===== src/rtl/alu_bit_serial_seq_if.sv =====
// rtl/alu_bit_serial_seq_if.sv - request/response bundle of the bit-serial ALU sequencer
//
// Purpose: groups the operation request (start/ready plus operands and controls)
//          and the completion response (result, flags, done) of alu_bit_serial_seq.
// Signals:
//   start, ready            request handshake (accept when start && ready)
//   op_a, op_b [WIDTH]      operands
//   opsel [3], mode, cin_init  slice controls and initial carry
//   result [WIDTH], carry_out, zero, ovf, done  completion response
// Modports:
//   master  requester side (drives request, observes response)
//   slave   sequencer side
interface alu_bit_serial_seq_if #(
  parameter int WIDTH = 8
);
  logic             start;
  logic             ready;
  logic [WIDTH-1:0] op_a;
  logic [WIDTH-1:0] op_b;
  logic [2:0]       opsel;
  logic             mode;
  logic             cin_init;
  logic [WIDTH-1:0] result;
  logic             carry_out;
  logic             zero;
  logic             ovf;
  logic             done;

  modport master (
    output start, op_a, op_b, opsel, mode, cin_init,
    input  ready, result, carry_out, zero, ovf, done
  );

  modport slave (
    input  start, op_a, op_b, opsel, mode, cin_init,
    output ready, result, carry_out, zero, ovf, done
  );
endinterface


===== src/rtl/alu_bit_serial_seq.sv =====
// rtl/alu_bit_serial_seq.sv - bit-serial sequencer around a single-bit ALU slice
//
// Purpose: latches two WIDTH-bit operands on accept and walks them through one
//          external 1-bit ALU slice, LSB first, one bit per clock. The slice
//          carry-out is registered and fed back as the next carry-in; slice
//          result bits are shifted into a WIDTH-bit word. FSM IDLE -> RUN -> DONE.
// Parameters:
//   WIDTH  operand/result width, 1..64
// Ports:
//   clk, rst_n         clock (rising edge), synchronous active-low reset
//   bus (slave)        start/ready request, op_a/op_b/opsel/mode/cin_init,
//                      result/carry_out/zero/ovf held until next accept, done pulse
//   slice_op1/op2      current operand bits (a_sh[0], b_sh[0])
//   slice_cin          registered carry
//   slice_opsel/mode   latched controls
//   slice_result/cout  slice outputs, consumed in the same cycle
// Configuration:
//   ALU_SEQ_OVERFLOW_EN  when defined, ovf reports signed overflow of arithmetic
//                        ops; when undefined ovf is tied to 0.
module alu_bit_serial_seq #(
  parameter int WIDTH = 8
) (
  input  logic                clk,
  input  logic                rst_n,
  alu_bit_serial_seq_if.slave bus,
  output logic                slice_op1,
  output logic                slice_op2,
  output logic                slice_cin,
  output logic [2:0]          slice_opsel,
  output logic                slice_mode,
  input  logic                slice_result,
  input  logic                slice_cout
);
  localparam int CW = $clog2(WIDTH + 1);

  typedef enum logic [1:0] {
    S_IDLE,
    S_RUN,
    S_DONE
  } state_t;

  state_t           state_q;
  state_t           state_d;
  logic             accept;
  logic             last;
  logic [WIDTH-1:0] a_sh;
  logic [WIDTH-1:0] b_sh;
  logic [WIDTH-1:0] res_sh;
  logic [WIDTH-1:0] res_next;
  logic [CW-1:0]    cnt;
  logic             carry_q;
  logic [2:0]       opsel_q;
  logic             mode_q;
  logic [WIDTH-1:0] result_q;
  logic             carry_out_q;
  logic             zero_q;
  logic             ovf_q;

  assign last = (cnt == CW'(WIDTH - 1));

  // Incoming slice bit lands in the MSB; after WIDTH shifts bit 0 sits at the LSB.
  always_comb begin
    res_next            = res_sh >> 1;
    res_next[WIDTH-1]   = slice_result;
  end

  always_comb begin
    state_d = state_q;
    accept  = 1'b0;
    case (state_q)
      S_IDLE: begin
        if (bus.start) begin
          accept  = 1'b1;
          state_d = S_RUN;
        end
      end
      S_RUN: begin
        if (last) begin
          state_d = S_DONE;
        end
      end
      S_DONE: begin
        state_d = S_IDLE;
      end
      default: begin
        state_d = S_IDLE;
      end
    endcase
  end

  always_ff @(posedge clk) begin
    if (!rst_n) begin
      state_q <= S_IDLE;
    end else begin
      state_q <= state_d;
    end
  end

  always_ff @(posedge clk) begin
    if (!rst_n) begin
      a_sh        <= '0;
      b_sh        <= '0;
      res_sh      <= '0;
      cnt         <= '0;
      carry_q     <= 1'b0;
      opsel_q     <= 3'd0;
      mode_q      <= 1'b0;
      result_q    <= '0;
      carry_out_q <= 1'b0;
      zero_q      <= 1'b0;
    end else if (accept) begin
      a_sh    <= bus.op_a;
      b_sh    <= bus.op_b;
      opsel_q <= bus.opsel;
      mode_q  <= bus.mode;
      carry_q <= bus.cin_init;
      cnt     <= '0;
    end else if (state_q == S_RUN) begin
      a_sh    <= a_sh >> 1;
      b_sh    <= b_sh >> 1;
      res_sh  <= res_next;
      carry_q <= slice_cout;
      cnt     <= cnt + CW'(1);
      if (last) begin
        result_q    <= res_next;
        carry_out_q <= slice_cout;
        zero_q      <= (res_next == '0);
      end
    end
  end

`ifdef ALU_SEQ_OVERFLOW_EN
  // During the last RUN cycle carry_q is the carry into the MSB; signed
  // overflow is that carry disagreeing with the carry out of the MSB.
  logic carry_into_msb;
  assign carry_into_msb = carry_q;

  always_ff @(posedge clk) begin
    if (!rst_n) begin
      ovf_q <= 1'b0;
    end else if (state_q == S_RUN && last) begin
      ovf_q <= !mode_q && (carry_into_msb ^ slice_cout);
    end
  end
`else
  assign ovf_q = 1'b0;
`endif

  assign slice_op1   = a_sh[0];
  assign slice_op2   = b_sh[0];
  assign slice_cin   = carry_q;
  assign slice_opsel = opsel_q;
  assign slice_mode  = mode_q;

  assign bus.ready     = (state_q == S_IDLE);
  assign bus.done      = (state_q == S_DONE);
  assign bus.result    = result_q;
  assign bus.carry_out = carry_out_q;
  assign bus.zero      = zero_q;
  assign bus.ovf       = ovf_q;
endmodule


===== src/flat_wrapper.sv =====
// flat-port wrapper written by rule: the top's interface ports become plain ports
module alu_bit_serial_seq_flat 
#(
  parameter int WIDTH = 8
)
  (clk, rst_n, slice_op1, slice_op2, slice_cin, slice_opsel, slice_mode, slice_result, slice_cout, bus_start, bus_op_a, bus_op_b, bus_opsel, bus_mode, bus_cin_init, bus_ready, bus_result, bus_carry_out, bus_zero, bus_ovf, bus_done);
  alu_bit_serial_seq_if #(.WIDTH(WIDTH)) bus_i ();
  input  logic clk;
  input  logic rst_n;
  output logic slice_op1;
  output logic slice_op2;
  output logic slice_cin;
  output logic [2:0] slice_opsel;
  output logic slice_mode;
  input  logic slice_result;
  input  logic slice_cout;
  input wire logic [$bits(bus_i.start)-1:0] bus_start;
  input wire logic [$bits(bus_i.op_a)-1:0] bus_op_a;
  input wire logic [$bits(bus_i.op_b)-1:0] bus_op_b;
  input wire logic [$bits(bus_i.opsel)-1:0] bus_opsel;
  input wire logic [$bits(bus_i.mode)-1:0] bus_mode;
  input wire logic [$bits(bus_i.cin_init)-1:0] bus_cin_init;
  output wire logic [$bits(bus_i.ready)-1:0] bus_ready;
  output wire logic [$bits(bus_i.result)-1:0] bus_result;
  output wire logic [$bits(bus_i.carry_out)-1:0] bus_carry_out;
  output wire logic [$bits(bus_i.zero)-1:0] bus_zero;
  output wire logic [$bits(bus_i.ovf)-1:0] bus_ovf;
  output wire logic [$bits(bus_i.done)-1:0] bus_done;
  assign bus_i.start = bus_start;
  assign bus_i.op_a = bus_op_a;
  assign bus_i.op_b = bus_op_b;
  assign bus_i.opsel = bus_opsel;
  assign bus_i.mode = bus_mode;
  assign bus_i.cin_init = bus_cin_init;
  assign bus_ready = bus_i.ready;
  assign bus_result = bus_i.result;
  assign bus_carry_out = bus_i.carry_out;
  assign bus_zero = bus_i.zero;
  assign bus_ovf = bus_i.ovf;
  assign bus_done = bus_i.done;
  alu_bit_serial_seq #(.WIDTH(WIDTH)) u_core (.clk(clk), .rst_n(rst_n), .bus(bus_i), .slice_op1(slice_op1), .slice_op2(slice_op2), .slice_cin(slice_cin), .slice_opsel(slice_opsel), .slice_mode(slice_mode), .slice_result(slice_result), .slice_cout(slice_cout));
endmodule

===== config.mk =====
export PLATFORM = ihp-sg13g2
export DESIGN_NAME = alu_bit_serial_seq_flat
export DESIGN_NICKNAME = d
export VERILOG_FILES = /design/src/rtl/alu_bit_serial_seq_if.sv /design/src/rtl/alu_bit_serial_seq.sv /design/src/flat_wrapper.sv
export SDC_FILE = /design/constraint.sdc
export NUM_CORES = 1
export LEC_CHECK = 0
export BUFFER_PORTS_ARGS = -buffer_cell sg13g2_buf_2
export CORE_UTILIZATION = 45
export DETAILED_ROUTE_END_ITERATION = 12
export GPL_ROUTABILITY_DRIVEN = 0
export PLACE_DENSITY_LB_ADDON = 0.15
export RECOVER_POWER = 100
export REMOVE_ABC_BUFFERS = 1
export SLEW_MARGIN = 10
export SYNTH_ARGS = -nofsm -noshare
export SYNTH_HDL_FRONTEND = slang
export SYNTH_SLANG_ARGS = --single-unit

===== constraint.sdc =====
create_clock -name clk -period 0.8 [get_ports clk]
set_input_delay 0.04 -clock clk [delete_from_list [all_inputs] [get_ports clk]]
set_output_delay 0.04 -clock clk [all_outputs]
set_load 0.1 [all_outputs]

==> Word-level counts from Yosys, hierarchy flattened <==
Index checks and enable logic that the tools add are counted.
{ "word_totals": {"register_bits": 45, "output_inout_bits": 20, "elab_cells": 37} }
{ "op_classes": {"add_sub_neg": 1, "n_eq_ne": 5, "muxes": 11, "bitwise": 2, "reduce_logical": 7} }
{ "ops": {"columns": ["op", "n"], "rows": [
  ["2-to-1 mux 8 bit", 4],
  ["logical NOT 8 bit", 1],
  ["adder 4 x 1 -> 4 bit, second input constant", 1],
  ["== test 4 x 3 -> 1 bit, second input constant", 1],
  ["2-to-1 mux 1 bit", 4],
  ["2-to-1 mux 2 bit", 2],
  ["case mux 2 bit (2 select lines)", 1],
  ["AND reduction 2 bit", 2],
  ["AND reduction 3 bit", 1],
  ["== test 2 x 1 -> 1 bit, second input constant", 1],
  ["== test 2 bit, second input constant", 1],
  ["logical NOT 2 bit", 1],
  ["inequality test 2 x 1 -> 1 bit, second input constant", 1],
  ["inequality test 2 bit, second input constant", 1],
  ["inverter 1 bit", 2],
  ["nonzero test 2 bit", 1],
  ["OR reduction 2 bit", 1]
]} }

==> Logic depth before layout (Yosys ltp) <==
Gate-level depths: netlist (run 1).
{ "depth": {"word_depth": 4, "depth_mapped": 6, "depth_no_buf": 4} }

==> Least setup slack after synthesis (run 1) <==
Ideal clock, no wire load.
{ "synth_path": {"path_type": "reg2out", "from": "register u_core.state_q[1]", "to": "output port bus_done", "arrival_time_ns": 1.103, "setup_slack_ns": -0.343, "stages_incl_launch_ff": 4, "cell_sequence": "dfrbpq_1 > inv_1 > buf_1 > nor2_1"} }
{ "synth_between": {"elab_chain_len": 1} }
{ "synth_rtl": {"columns": ["item", "line_no", "text"], "rows": [
  ["from (decl)", "alu_bit_serial_seq.sv:42", "state_t state_q;"],
  ["from (signal assigned)", "alu_bit_serial_seq.sv:95", "state_q <= state_d;"],
  ["== test 2 bit", "alu_bit_serial_seq.sv:156", "assign bus.done = (state_q == S_DONE);"],
  ["to (decl)", "flat_wrapper.sv:28", "output wire logic [$bits(bus_i.done)-1:0] bus_done;"]
]} }
Every way passes these cells.

==> Worst setup path in the final report (run 1) <==
{ "layout_path": {"from": "register u_core.state_q[0]", "to": "register u_core.a_sh[6]"} }
{ "layout_between": {"elab_chain_len": 3} }
{ "layout_rtl": {"columns": ["item", "line_no", "text"], "rows": [
  ["logical NOT 2 bit", "alu_bit_serial_seq.sv:70", "case (state_q)"],
  ["2-to-1 mux 1 bit", "alu_bit_serial_seq.sv:70", null],
  ["2-to-1 mux 8 bit / nonzero test 2 bit (equally long branches)", null, null],
  ["to (signal assigned)", "alu_bit_serial_seq.sv:112", "a_sh <= bus.op_a;"],
  ["to (signal assigned)", "alu_bit_serial_seq.sv:119", "a_sh <= a_sh >> 1;"],
  ["to (decl)", "alu_bit_serial_seq.sv:46", "logic [WIDTH-1:0] a_sh;"]
]} }
Several ways; a longest one is shown, not always the timed one.
A chain may end at the register's enable or synchronous reset.

==> results of run 1 <==
worst min-delay path by stage:
stage / cells after the start / end / start
floorplan: 2 / u_core.a_sh[0]$_SDFFE_PN0P_ / rst_n
global placement: 3 / u_core.slice_opsel[2]$_SDFFE_PN0P_ / bus_opsel[2]
detailed placement: 3 / u_core.slice_opsel[2]$_SDFFE_PN0P_ / bus_opsel[2]
CTS: 3 / u_core.a_sh[4]$_SDFFE_PN0P_ / bus_op_a[4]
global route: 3 / u_core.a_sh[2]$_SDFFE_PN0P_ / bus_op_a[2]
finish: 3 / u_core.a_sh[1]$_SDFFE_PN0P_ / bus_op_a[1]
layer usage:
layer / global-route usage / part of all wire / up-vias
Metal5: 0 / 0 / -
Metal4: 0 / 0.018 / 0
Metal3: 0.0983 / 0.42 / 19
Metal2: 0.175 / 0.56 / 785
Metal1: - / - / 1003
sequential cells by signal, indices dropped and copies added, names as in the netlist:
signal,flops
u_core.bus.result,8
u_core.slice_cin,1
u_core.a_sh,8
u_core.b_sh,8
u_core.cnt,4
u_core.slice_mode,1
u_core.bus.zero,1
u_core.res_sh,7
u_core.slice_opsel,3
u_core.bus.carry_out,1
u_core.state_q,2
timing repair:
item / in CTS / in global routing
resized for setup: 13 / 17
endpoints found under the setup margin: 36 / 46
hold buffers: 8 / 0
endpoints found under the hold margin: 8 / 0
pin swaps: 6 / 14
setup buffers: 2 / 7
logic make-up (layout without fill, tap and decap cells):
| kind of cell | count (synthesis) | in the layout | synth area share |
|---|---|---|---|
| xor gates and xnor gates | 3 | 3 | 0.0117 |
| other | 2 | 45 | 0.00390 |
| buffers and inverters | 17 | 112 | 0.0409 |
| AOI/OAI and AO/OA | 71 | 71 | 0.174 |
| and+or+nand+nor | 83 | 83 | 0.190 |
| DFF | 44 | 44 | 0.579 |
cells in the final DEF (no fill, tap or decap), drive strengths merged:
master,instances
xnor2,2
o21ai,31
or2,1
xor2,1
nand2b,28
buf,98
nor2,8
tiehi,44
nor2b,1
nand3,9
a221oi,1
dlygate4sd3,8
nor4,2
and2,1
dfrbpq,44
tielo,1
a21oi,39
inv,6
nand2,32
nor3,1
worst max-delay path: stages (launching register included):
cell and delay [ps]:
dfrbpq_2 210, buf_8 90, nand2b_2 170, buf_8 120, o21ai_1 110, a21oi_2 80
stage by stage:
stage                     area [µm²]  setup TNS, ps  hold slack [ps]  setup WS, ps
final                           5200          -1770             41.3         -87.9
after global routing            5200          -4190             3.96          -150
after CTS                       5050          -1440             25.3         -72.7
after detailed placement        4670          -1320              219         -99.2
after global placement          4670           -592              215         -47.2
after floorplan                 3890         -14150              127          -551
synthesized netlist by cell type, types with 2 or more instances:
library cell / n / area (µm²)
dfrbpq_1: 44 / 2160
o21ai_1: 31 / 281
a21oi_1: 39 / 354
nand2_1: 31 / 225
nor2_1: 6 / 43.5
buf_1: 6 / 43.5
buf_2: 6 / 54.4
buf_4: 3 / 43.5
nand3_1: 9 / 81.6
xnor2_1: 2 / 29.0
inv_1: 2 / 10.9
nor4_1: 2 / 21.8
nand2b_1: 27 / 245
nor2_2: 2 / 21.8
layout make-up:
cell class                 count  area share
tie                           45      0.0628
sequential                    44       0.415
clock buffer                   9      0.0251
inverter                       2     0.00244
clock inverter                 4     0.00419
timing repair buffer          97       0.210
multi-input combinational    157       0.280
power by group:
| group | switching [µW] | total, µW | internal [µW] |
|---|---|---|---|
| sequential | 35.1 | 3120 | 3090 |
| clock | 485 | 913 | 428 |
| combinational | 325 | 562 | 236 |
==> results.json, run 1 <==
{
  "core_area_um2": 7850,
  "rows": 23,
  "fin_util": 0.662,
  "layout.nets": 382,
  "ys_ff_latch": 44,
  "h-tree-depth": 3,
  "fmax_ghz": 1.13,
  "start_kind": "register",
  "hpwlAfterDp_mm": 5.24,
  "ant_nets": 0,
  "diodes": 0,
  "cts.path.max_buffers": 2,
  "routed-wl-metal4_um": 131,
  "cts_tree": "done",
  "period_share": 1.11,
  "cap_violations": 0,
  "r2r_slack_ps": -90,
  "status": "finished with violations",
  "rr_worst_depth": 5,
  "setup_slack_ps": -87.9,
  "drtIter0Drc": 85,
  "n_fill_cell": 387,
  "regArea_um2": 2160,
  "synth_ff_type": "dfrbpq_1",
  "vias": 1807,
  "grt_max_degree": 9,
  "die_h_um": 126,
  "setup_viol": 39,
  "reg2reg_from": "u_core.state_q[0]$_SDFFE_PN0P_",
  "synth-seq-area-share": 0.579,
  "crit_path_end_kind": "register",
  "dieWidth_um": 126,
  "die_area_um2": 15900,
  "crit_type": "reg -> reg",
  "powerDensity_nw_per_um2": 885,
  "ir_drop_uv": 6020,
  "grt_remaining_overflow": 0,
  "nWellTaps": 0,
  "synthCells": 220,
  "placed_cells": 330,
  "grt_pass1_wl_mm": 11.5,
  "power_uw": 4600,
  "syn_area_um2": 3720,
  "grt_util_all_layers": 0.0658,
  "synth_cell_types": 24,
  "first_pass_iters": 4,
  "timing.critical_path.to": "u_core.a_sh[6]$_SDFFE_PN0P_",
  "p_leak_uw": 0.199,
  "hold_class": "in -> reg",
  "yosys_warnings": 1,
  "ios": 46,
  "path_max_fanout": 5,
  "drt_wl_total_mm": 7.16,
  "start_util": 0.475,
  "drt-metal2-wl_mm": 4.04,
  "tightest_slew_ps": 220,
  "antenna_found_initial": 0,
  "wl_metal3_mm": 2.99,
  "drive_gt1_frac": 0.263,
  "min_period_ps": 888,
  "cp.arrival_ps": 990,
  "routed_via_density": 5.05,
  "relSlewSlack": 0.912,
  "clock-sinks": 44,
  "fin_cells": 358,
  "synthToLayoutAreaGrowth_pct": 39.6,
  "io_buffers": 44,
  "drv_fanout": 0,
  "multi_input_area_um2": 1460,
  "startpoint": "u_core.state_q[0]$_SDFFE_PN0P_",
  "grt_pass1_vias": 1961,
  "regToRegEndpoint": "u_core.a_sh[6]$_SDFFE_PN0P_",
  "postSynthAreaPerCell_um2": 16.9,
  "numCtsBuffers": 9,
  "clk_latency_ps": 230,
  "clk_transition_reported_paths_ps": 50,
  "violations": "setup timing",
  "drc": 0,
  "clock_skew_ps": 4.01,
  "rsz0062_at_grt": "yes",
  "finalMaxSlewViolations": 0,
  "detail_route.wl_per_cell_um": 20.0,
  "hold_violations": 0,
  "cts-root-buf": "buf_4",
  "required_ps": 900
}
(Power assumes the default switching activity.)
==> run 2, diff against run 1 <==
--- a/config.mk
+++ b/config.mk
@@ -6,12 +6,14 @@
 export NUM_CORES = 1
 export LEC_CHECK = 0
 export BUFFER_PORTS_ARGS = -buffer_cell sg13g2_buf_2
+export CORE_MARGIN = 25
 export CORE_UTILIZATION = 45
 export DETAILED_ROUTE_END_ITERATION = 12
 export GPL_ROUTABILITY_DRIVEN = 0
 export PLACE_DENSITY_LB_ADDON = 0.15
 export RECOVER_POWER = 100
 export REMOVE_ABC_BUFFERS = 1
+export SKIP_LAST_GASP = 1
 export SLEW_MARGIN = 10
 export SYNTH_ARGS = -nofsm -noshare
 export SYNTH_HDL_FRONTEND = slang
==> run 2 against run 1 <==
The run still ends with setup timing unresolved. Sequential share of layout area decreased by 0.22 points. Flip-flop and latch count unchanged. Global-route usage decreased by 1.4 points. Wire length increased by 2.0%. Register-to-register slack about the same. Critical endpoint is now u_core.bus.zero$_SDFFE_PN0P_.
==> results.json, run 2 (synthesis gave the netlist of run 1 again) <==
{
  "grt_util_metal4": 0,
  "fin_cells": 362,
  "layout.nets": 386,
  "final_common_cell": "buf_2",
  "nWellTaps": 0,
  "finalMaxSlewViolations": 0,
  "numCtsBuffers": 9,
  "grt_remaining_overflow": 0,
  "ant_nets": 0,
  "relSlewSlack": 0.912,
  "first_pass_iters": 4,
  "synthToLayoutAreaGrowth_pct": 40.4,
  "drtIter0Drc": 98,
  "clk_latency_ps": 230,
  "drive_gt1_frac": 0.246,
  "drc": 0,
  "antenna_found_initial": 0,
  "p_leak_uw": 0.193,
  "grtUsagemetal2": 0.132,
  "crit_path_end_kind": "register",
  "required_ps": 900,
  "diodes": 0,
  "grt_max_degree": 9,
  "die_area_um2": 19900,
  "routed-wl-metal4_um": 65,
  "path_max_fanout": 8,
  "grt_pass1_wl_mm": 11.4,
  "clk_transition_reported_paths_ps": 40,
  "powerDensity_nw_per_um2": 881,
  "rows": 23,
  "rsz0062_at_grt": "yes",
  "ios": 46,
  "cts_tree": "done",
  "power_uw": 4610,
  "vias": 1838,
  "status": "finished with violations",
  "setup_slack_ps": -84.8,
  "violations": "setup timing",
  "drt-metal2-wl_mm": 4.01,
  "tightest_slew_ps": 220,
  "cts-root-buf": "buf_4",
  "drt_wl_total_mm": 7.31,
  "placed_cell_area_um2": 4680,
  "h-tree-depth": 3,
  "clock-sinks": 44,
  "setup_viol": 44,
  "grt_util_all_layers": 0.0515,
  "detail_route.wl_per_cell_um": 20.2,
  "cap_violations": 0,
  "hold_violations": 0,
  "min_period_ps": 885,
  "postLayoutCellArea_um2": 5230,
  "hold_class": "in -> reg",
  "rr_worst_depth": 5,
  "clock_skew_ps": 5.65,
  "hold_depth": 3,
  "fmax_ghz": 1.13,
  "final_cell_mix": "buf_2, tiehi, dfrbpq_1, a21oi_1",
  "ir_drop_uv": 17500,
  "io_buffers": 44,
  "core_area_um2": 7850,
  "drv_fanout": 0,
  "placed_cells": 325,
  "crit_type": "reg -> reg",
  "period_share": 1.11,
  "cp.arrival_ps": 990,
  "use_metal3": 0.0800,
  "cts.path.max_buffers": 2,
  "start_kind": "register",
  "die_h_um": 141,
  "hpwlAfterDp_mm": 5.40,
  "routed_via_density": 5.08,
  "grt-busiest-layer": "Metal2",
  "start_util": 0.475,
  "wl_metal3_mm": 3.23,
  "grt_pass1_vias": 1847,
  "dieWidth_um": 141
}
-- run 2: changes by cell type in the layout (fill, tap and decap cells not counted), moves of 2 or more --
cell and change:
buf_1 +7, buf_2 -2, nand2_1 +2, buf_4 -2
nand2_2 -2
-- run 2: final timing paths --
path	start	end	slack, ps
worst min-delay path	bus_op_b[1]	u_core.b_sh[1]$_SDFFE_PN0P_	40
worst max-delay path	u_core.state_q[1]$_SDFFE_PN0P_	u_core.bus.zero$_SDFFE_PN0P_	-80
worst min register to register	u_core.slice_opsel[1]$_SDFFE_PN0P_	u_core.slice_opsel[1]$_SDFFE_PN0P_	300
worst max register to register	u_core.state_q[1]$_SDFFE_PN0P_	u_core.bus.zero$_SDFFE_PN0P_	-80
-- run 2: cell type report --
cell class / instances / area (µm²)
Tie cell: 45 / 327
Sequential cell: 44 / 2160
Timing Repair Buffer: 101 / 1130
Inverter: 2 / 12.7
Fill cell: 409 / 2620
Clock buffer: 9 / 131
Clock inverter: 4 / 21.8
Multi-Input combinational cell: 157 / 1450
-- run 2: report_power, final --
group          internal, µW  total [µW]  switching [µW]
registers              3090        3120            33.8
clock network           428         914             485
logic                   247         572             325
-- run 2: through the flow --
stage | TNS (ps) | hold slack, ps | setup WS, ps | util
finish | -2050 | 38.6 | -84.8 | 0.667
global route | -5080 | 22.6 | -161 | 0.667
CTS | -1290 | 0.534 | -77.9 | 0.645
detailed placement | -1410 | 217 | -90.4 | 0.597
global placement | -768 | 213 | -60.0 | 0.597
floorplan | -14150 | 127 | -551 | -
-- run 2: critical path: stages, from the launching register on --
cell	delay, ps
dfrbpq_2	200
nand2b_1	110
nor3_2	160
buf_4	160
nand2b_1	70
a21oi_1	60
-- run 2: repair_timing --
action	4_1_cts	5_1_grt
gates resized for setup	14	11
setup buffers	7	9
endpoints found under the hold margin	7	1
hold buffers	7	2
cloned	0	0
pin swaps	21	8
endpoints found under the setup margin	45	46
-- run 2: layer usage --
| metal | vias up | share of wire |
|---|---|---|
| Metal1 | 1016 | - |
| Metal2 | 811 | 0.55 |
| Metal3 | 11 | 0.44 |
| Metal4 | 0 | 0.0089 |
| Metal5 | - | 0 |
==> run 3, diff against run 2 <==
--- a/config.mk
+++ b/config.mk
@@ -6,13 +6,12 @@
 export NUM_CORES = 1
 export LEC_CHECK = 0
 export BUFFER_PORTS_ARGS = -buffer_cell sg13g2_buf_2
+export CORE_ASPECT_RATIO = 1.5
 export CORE_MARGIN = 25
 export CORE_UTILIZATION = 45
 export DETAILED_ROUTE_END_ITERATION = 12
 export GPL_ROUTABILITY_DRIVEN = 0
 export PLACE_DENSITY_LB_ADDON = 0.15
-export RECOVER_POWER = 100
-export REMOVE_ABC_BUFFERS = 1
 export SKIP_LAST_GASP = 1
 export SLEW_MARGIN = 10
 export SYNTH_ARGS = -nofsm -noshare
==> run 3 against run 2 <==
The flow still finishes with violations (setup timing). Die area up 0.94%. First-iteration DRC count is 20% higher. Flip-flop and latch count stayed put. Final area grew 4.8%. Global-route usage increased by 0.53 points. Wire length is 13% higher. Largest cell class unchanged. Largest power group unchanged.
==> results.json, run 3 (synthesis gave the netlist of run 1 again) <==
{
  "layout.nets": 391,
  "violations": "setup timing",
  "cpPeakStageDelay_ps": 200,
  "cts_tree": "done",
  "status": "finished with violations",
  "seq_power_share": 0.669,
  "numCtsBuffers": 9,
  "dieWidth_um": 124,
  "power_uw": 4670,
  "clk_transition_reported_paths_ps": 40,
  "drv_fanout": 0,
  "vias": 1888,
  "grt_util_metal4": 0,
  "required_ps": 760,
  "power_frac_clock": 0.199,
  "start_util": 0.462,
  "finalMaxSlewViolations": 0,
  "hpwlAfterDp_mm": 5.83,
  "cp.arrival_ps": 840,
  "critPathBufInv": 4,
  "swShare": 0.190,
  "fmax_ghz": 1.13,
  "grt_util_all_layers": 0.0568,
  "grt-busiest-layer": "Metal2",
  "hold_class": "in -> reg",
  "tns_ps": -1970,
  "die_area_um2": 20100,
  "clock-sinks": 44,
  "crit_path_end_kind": "primary output",
  "hold_violations": 0,
  "cts.path.max_buffers": 2,
  "routed_via_density": 5.14,
  "grt_pass1_vias": 1939,
  "h-tree-depth": 3,
  "routed-wl-metal4_um": 107,
  "nWellTaps": 0,
  "power_switching_uw": 888,
  "drc": 0,
  "p_leak_uw": 0.197,
  "powerDensity_nw_per_um2": 852,
  "io_buffers": 44,
  "rows": 29,
  "ios": 46,
  "relSlewSlack": 0.909,
  "period_share": 1.10,
  "setup_viol": 44,
  "clock_skew_ps": 3.77,
  "final_common_cell": "buf_2",
  "drt_wl_total_mm": 8.23,
  "grt_pass1_wl_mm": 12.7,
  "grt_remaining_overflow": 0,
  "start_kind": "register",
  "grtUsagemetal2": 0.165,
  "grt_max_degree": 9,
  "final_cell_mix": "buf_2, tiehi, dfrbpq_1, o21ai_1, nand2b_1",
  "use_metal3": 0.0733,
  "fin_cells": 367,
  "crit_type": "reg -> out",
  "rsz0062_at_grt": "yes",
  "worst_path_dominant_cell_family": "buffers and inverters",
  "min_period_ps": 882,
  "crit_chain": "buf_1 -> buf_2 -> buf_8 -> nor2_2 -> buf_8",
  "drt-metal2-wl_mm": 5.08,
  "drive_gt1_frac": 0.349,
  "first_pass_iters": 4,
  "ir_drop_uv": 5840,
  "antenna_found_initial": 0,
  "clk_latency_ps": 230,
  "path_max_fanout": 4,
  "comb_power_share": 0.131,
  "p_int_uw": 3780,
  "setup_slack_ps": -81.7,
  "drtIter0Drc": 118,
  "core_area_um2": 8050,
  "wl_metal3_mm": 3.04,
  "placed_cells": 331,
  "hold_ws_ps": 35.7,
  "tightest_slew_ps": 227,
  "detail_route.wl_per_cell_um": 22.4,
  "die_h_um": 161,
  "synthToLayoutAreaGrowth_pct": 47.2,
  "ant_nets": 0,
  "diodes": 0,
  "cap_violations": 0,
  "cp_common_cell": "buf_8",
  "cts-root-buf": "buf_4",
  "crit_slowest_cell": "dfrbpq_2"
}
run 3: cell count changes in the layout (fill, tap and decap cells not counted), sizes merged:
| cell | change |
|---|---|
| buf | +6 |
| dlygate4sd3 | -1 |
run 3: power by group through the flow:
stage,clock [µW],sequential [µW],combinational (µW)
after floorplan,0,3240,242
after global placement,0,3160,487
after detailed placement,0,3160,492
after CTS,957,3120,561
after global routing,1030,3130,660
final,930,3130,613
run 3: final timing paths:
| path | from | to | slack, ps | cells after the start |
|---|---|---|---|---|
| setup reg to reg | u_core.state_q[0]$_SDFFE_PN0P_ | u_core.a_sh[5]$_SDFFE_PN0P_ | -80 | 6 |
| hold / removal | bus_op_a[3] | u_core.a_sh[3]$_SDFFE_PN0P_ | 40 | 3 |
| setup / recovery | u_core.state_q[0]$_SDFFE_PN0P_ | bus_done | -80 | 5 |
| hold reg to reg | u_core.slice_mode$_SDFFE_PN0P_ | u_core.slice_mode$_SDFFE_PN0P_ | 300 | 2 |
run 3: tightest hold or removal path, stage by stage:
cell	delay [ps]
buf_2	60
o21ai_1	90
a21oi_1	50
run 3: timing repair:
action,in CTS,in global routing
endpoints found under the hold margin,8,0
resized for setup,29,35
pin swaps,11,27
endpoints found under the setup margin,30,45
hold buffers,8,0
setup buffers,8,8
run 3: area by class of cell:
cell class / count / area (µm²)
inverters: 2 / 10.9
tie cells: 45 / 327
multi-input cells: 157 / 1570
fillers: 405 / 2570
clock buffers: 9 / 131
clock inverters: 4 / 21.8
flip-flops and latches: 44 / 2160
repair buffers: 106 / 1260
run 3: stage by stage:
step | util | setup WS [ps] | instance area [µm²]
floorplan | - | -323 | 4050
global placement | 0.587 | -43.1 | 4730
detailed placement | 0.587 | -67.6 | 4730
CTS | 0.649 | -81.7 | 5230
global route | 0.681 | -145 | 5480
finish | 0.681 | -81.7 | 5480
run 3: routing by layer:
metal   vias up  share of wire
Metal1     1025              -
Metal2      833           0.62
Metal3       30           0.37
Metal4        0          0.013
Metal5        -              0
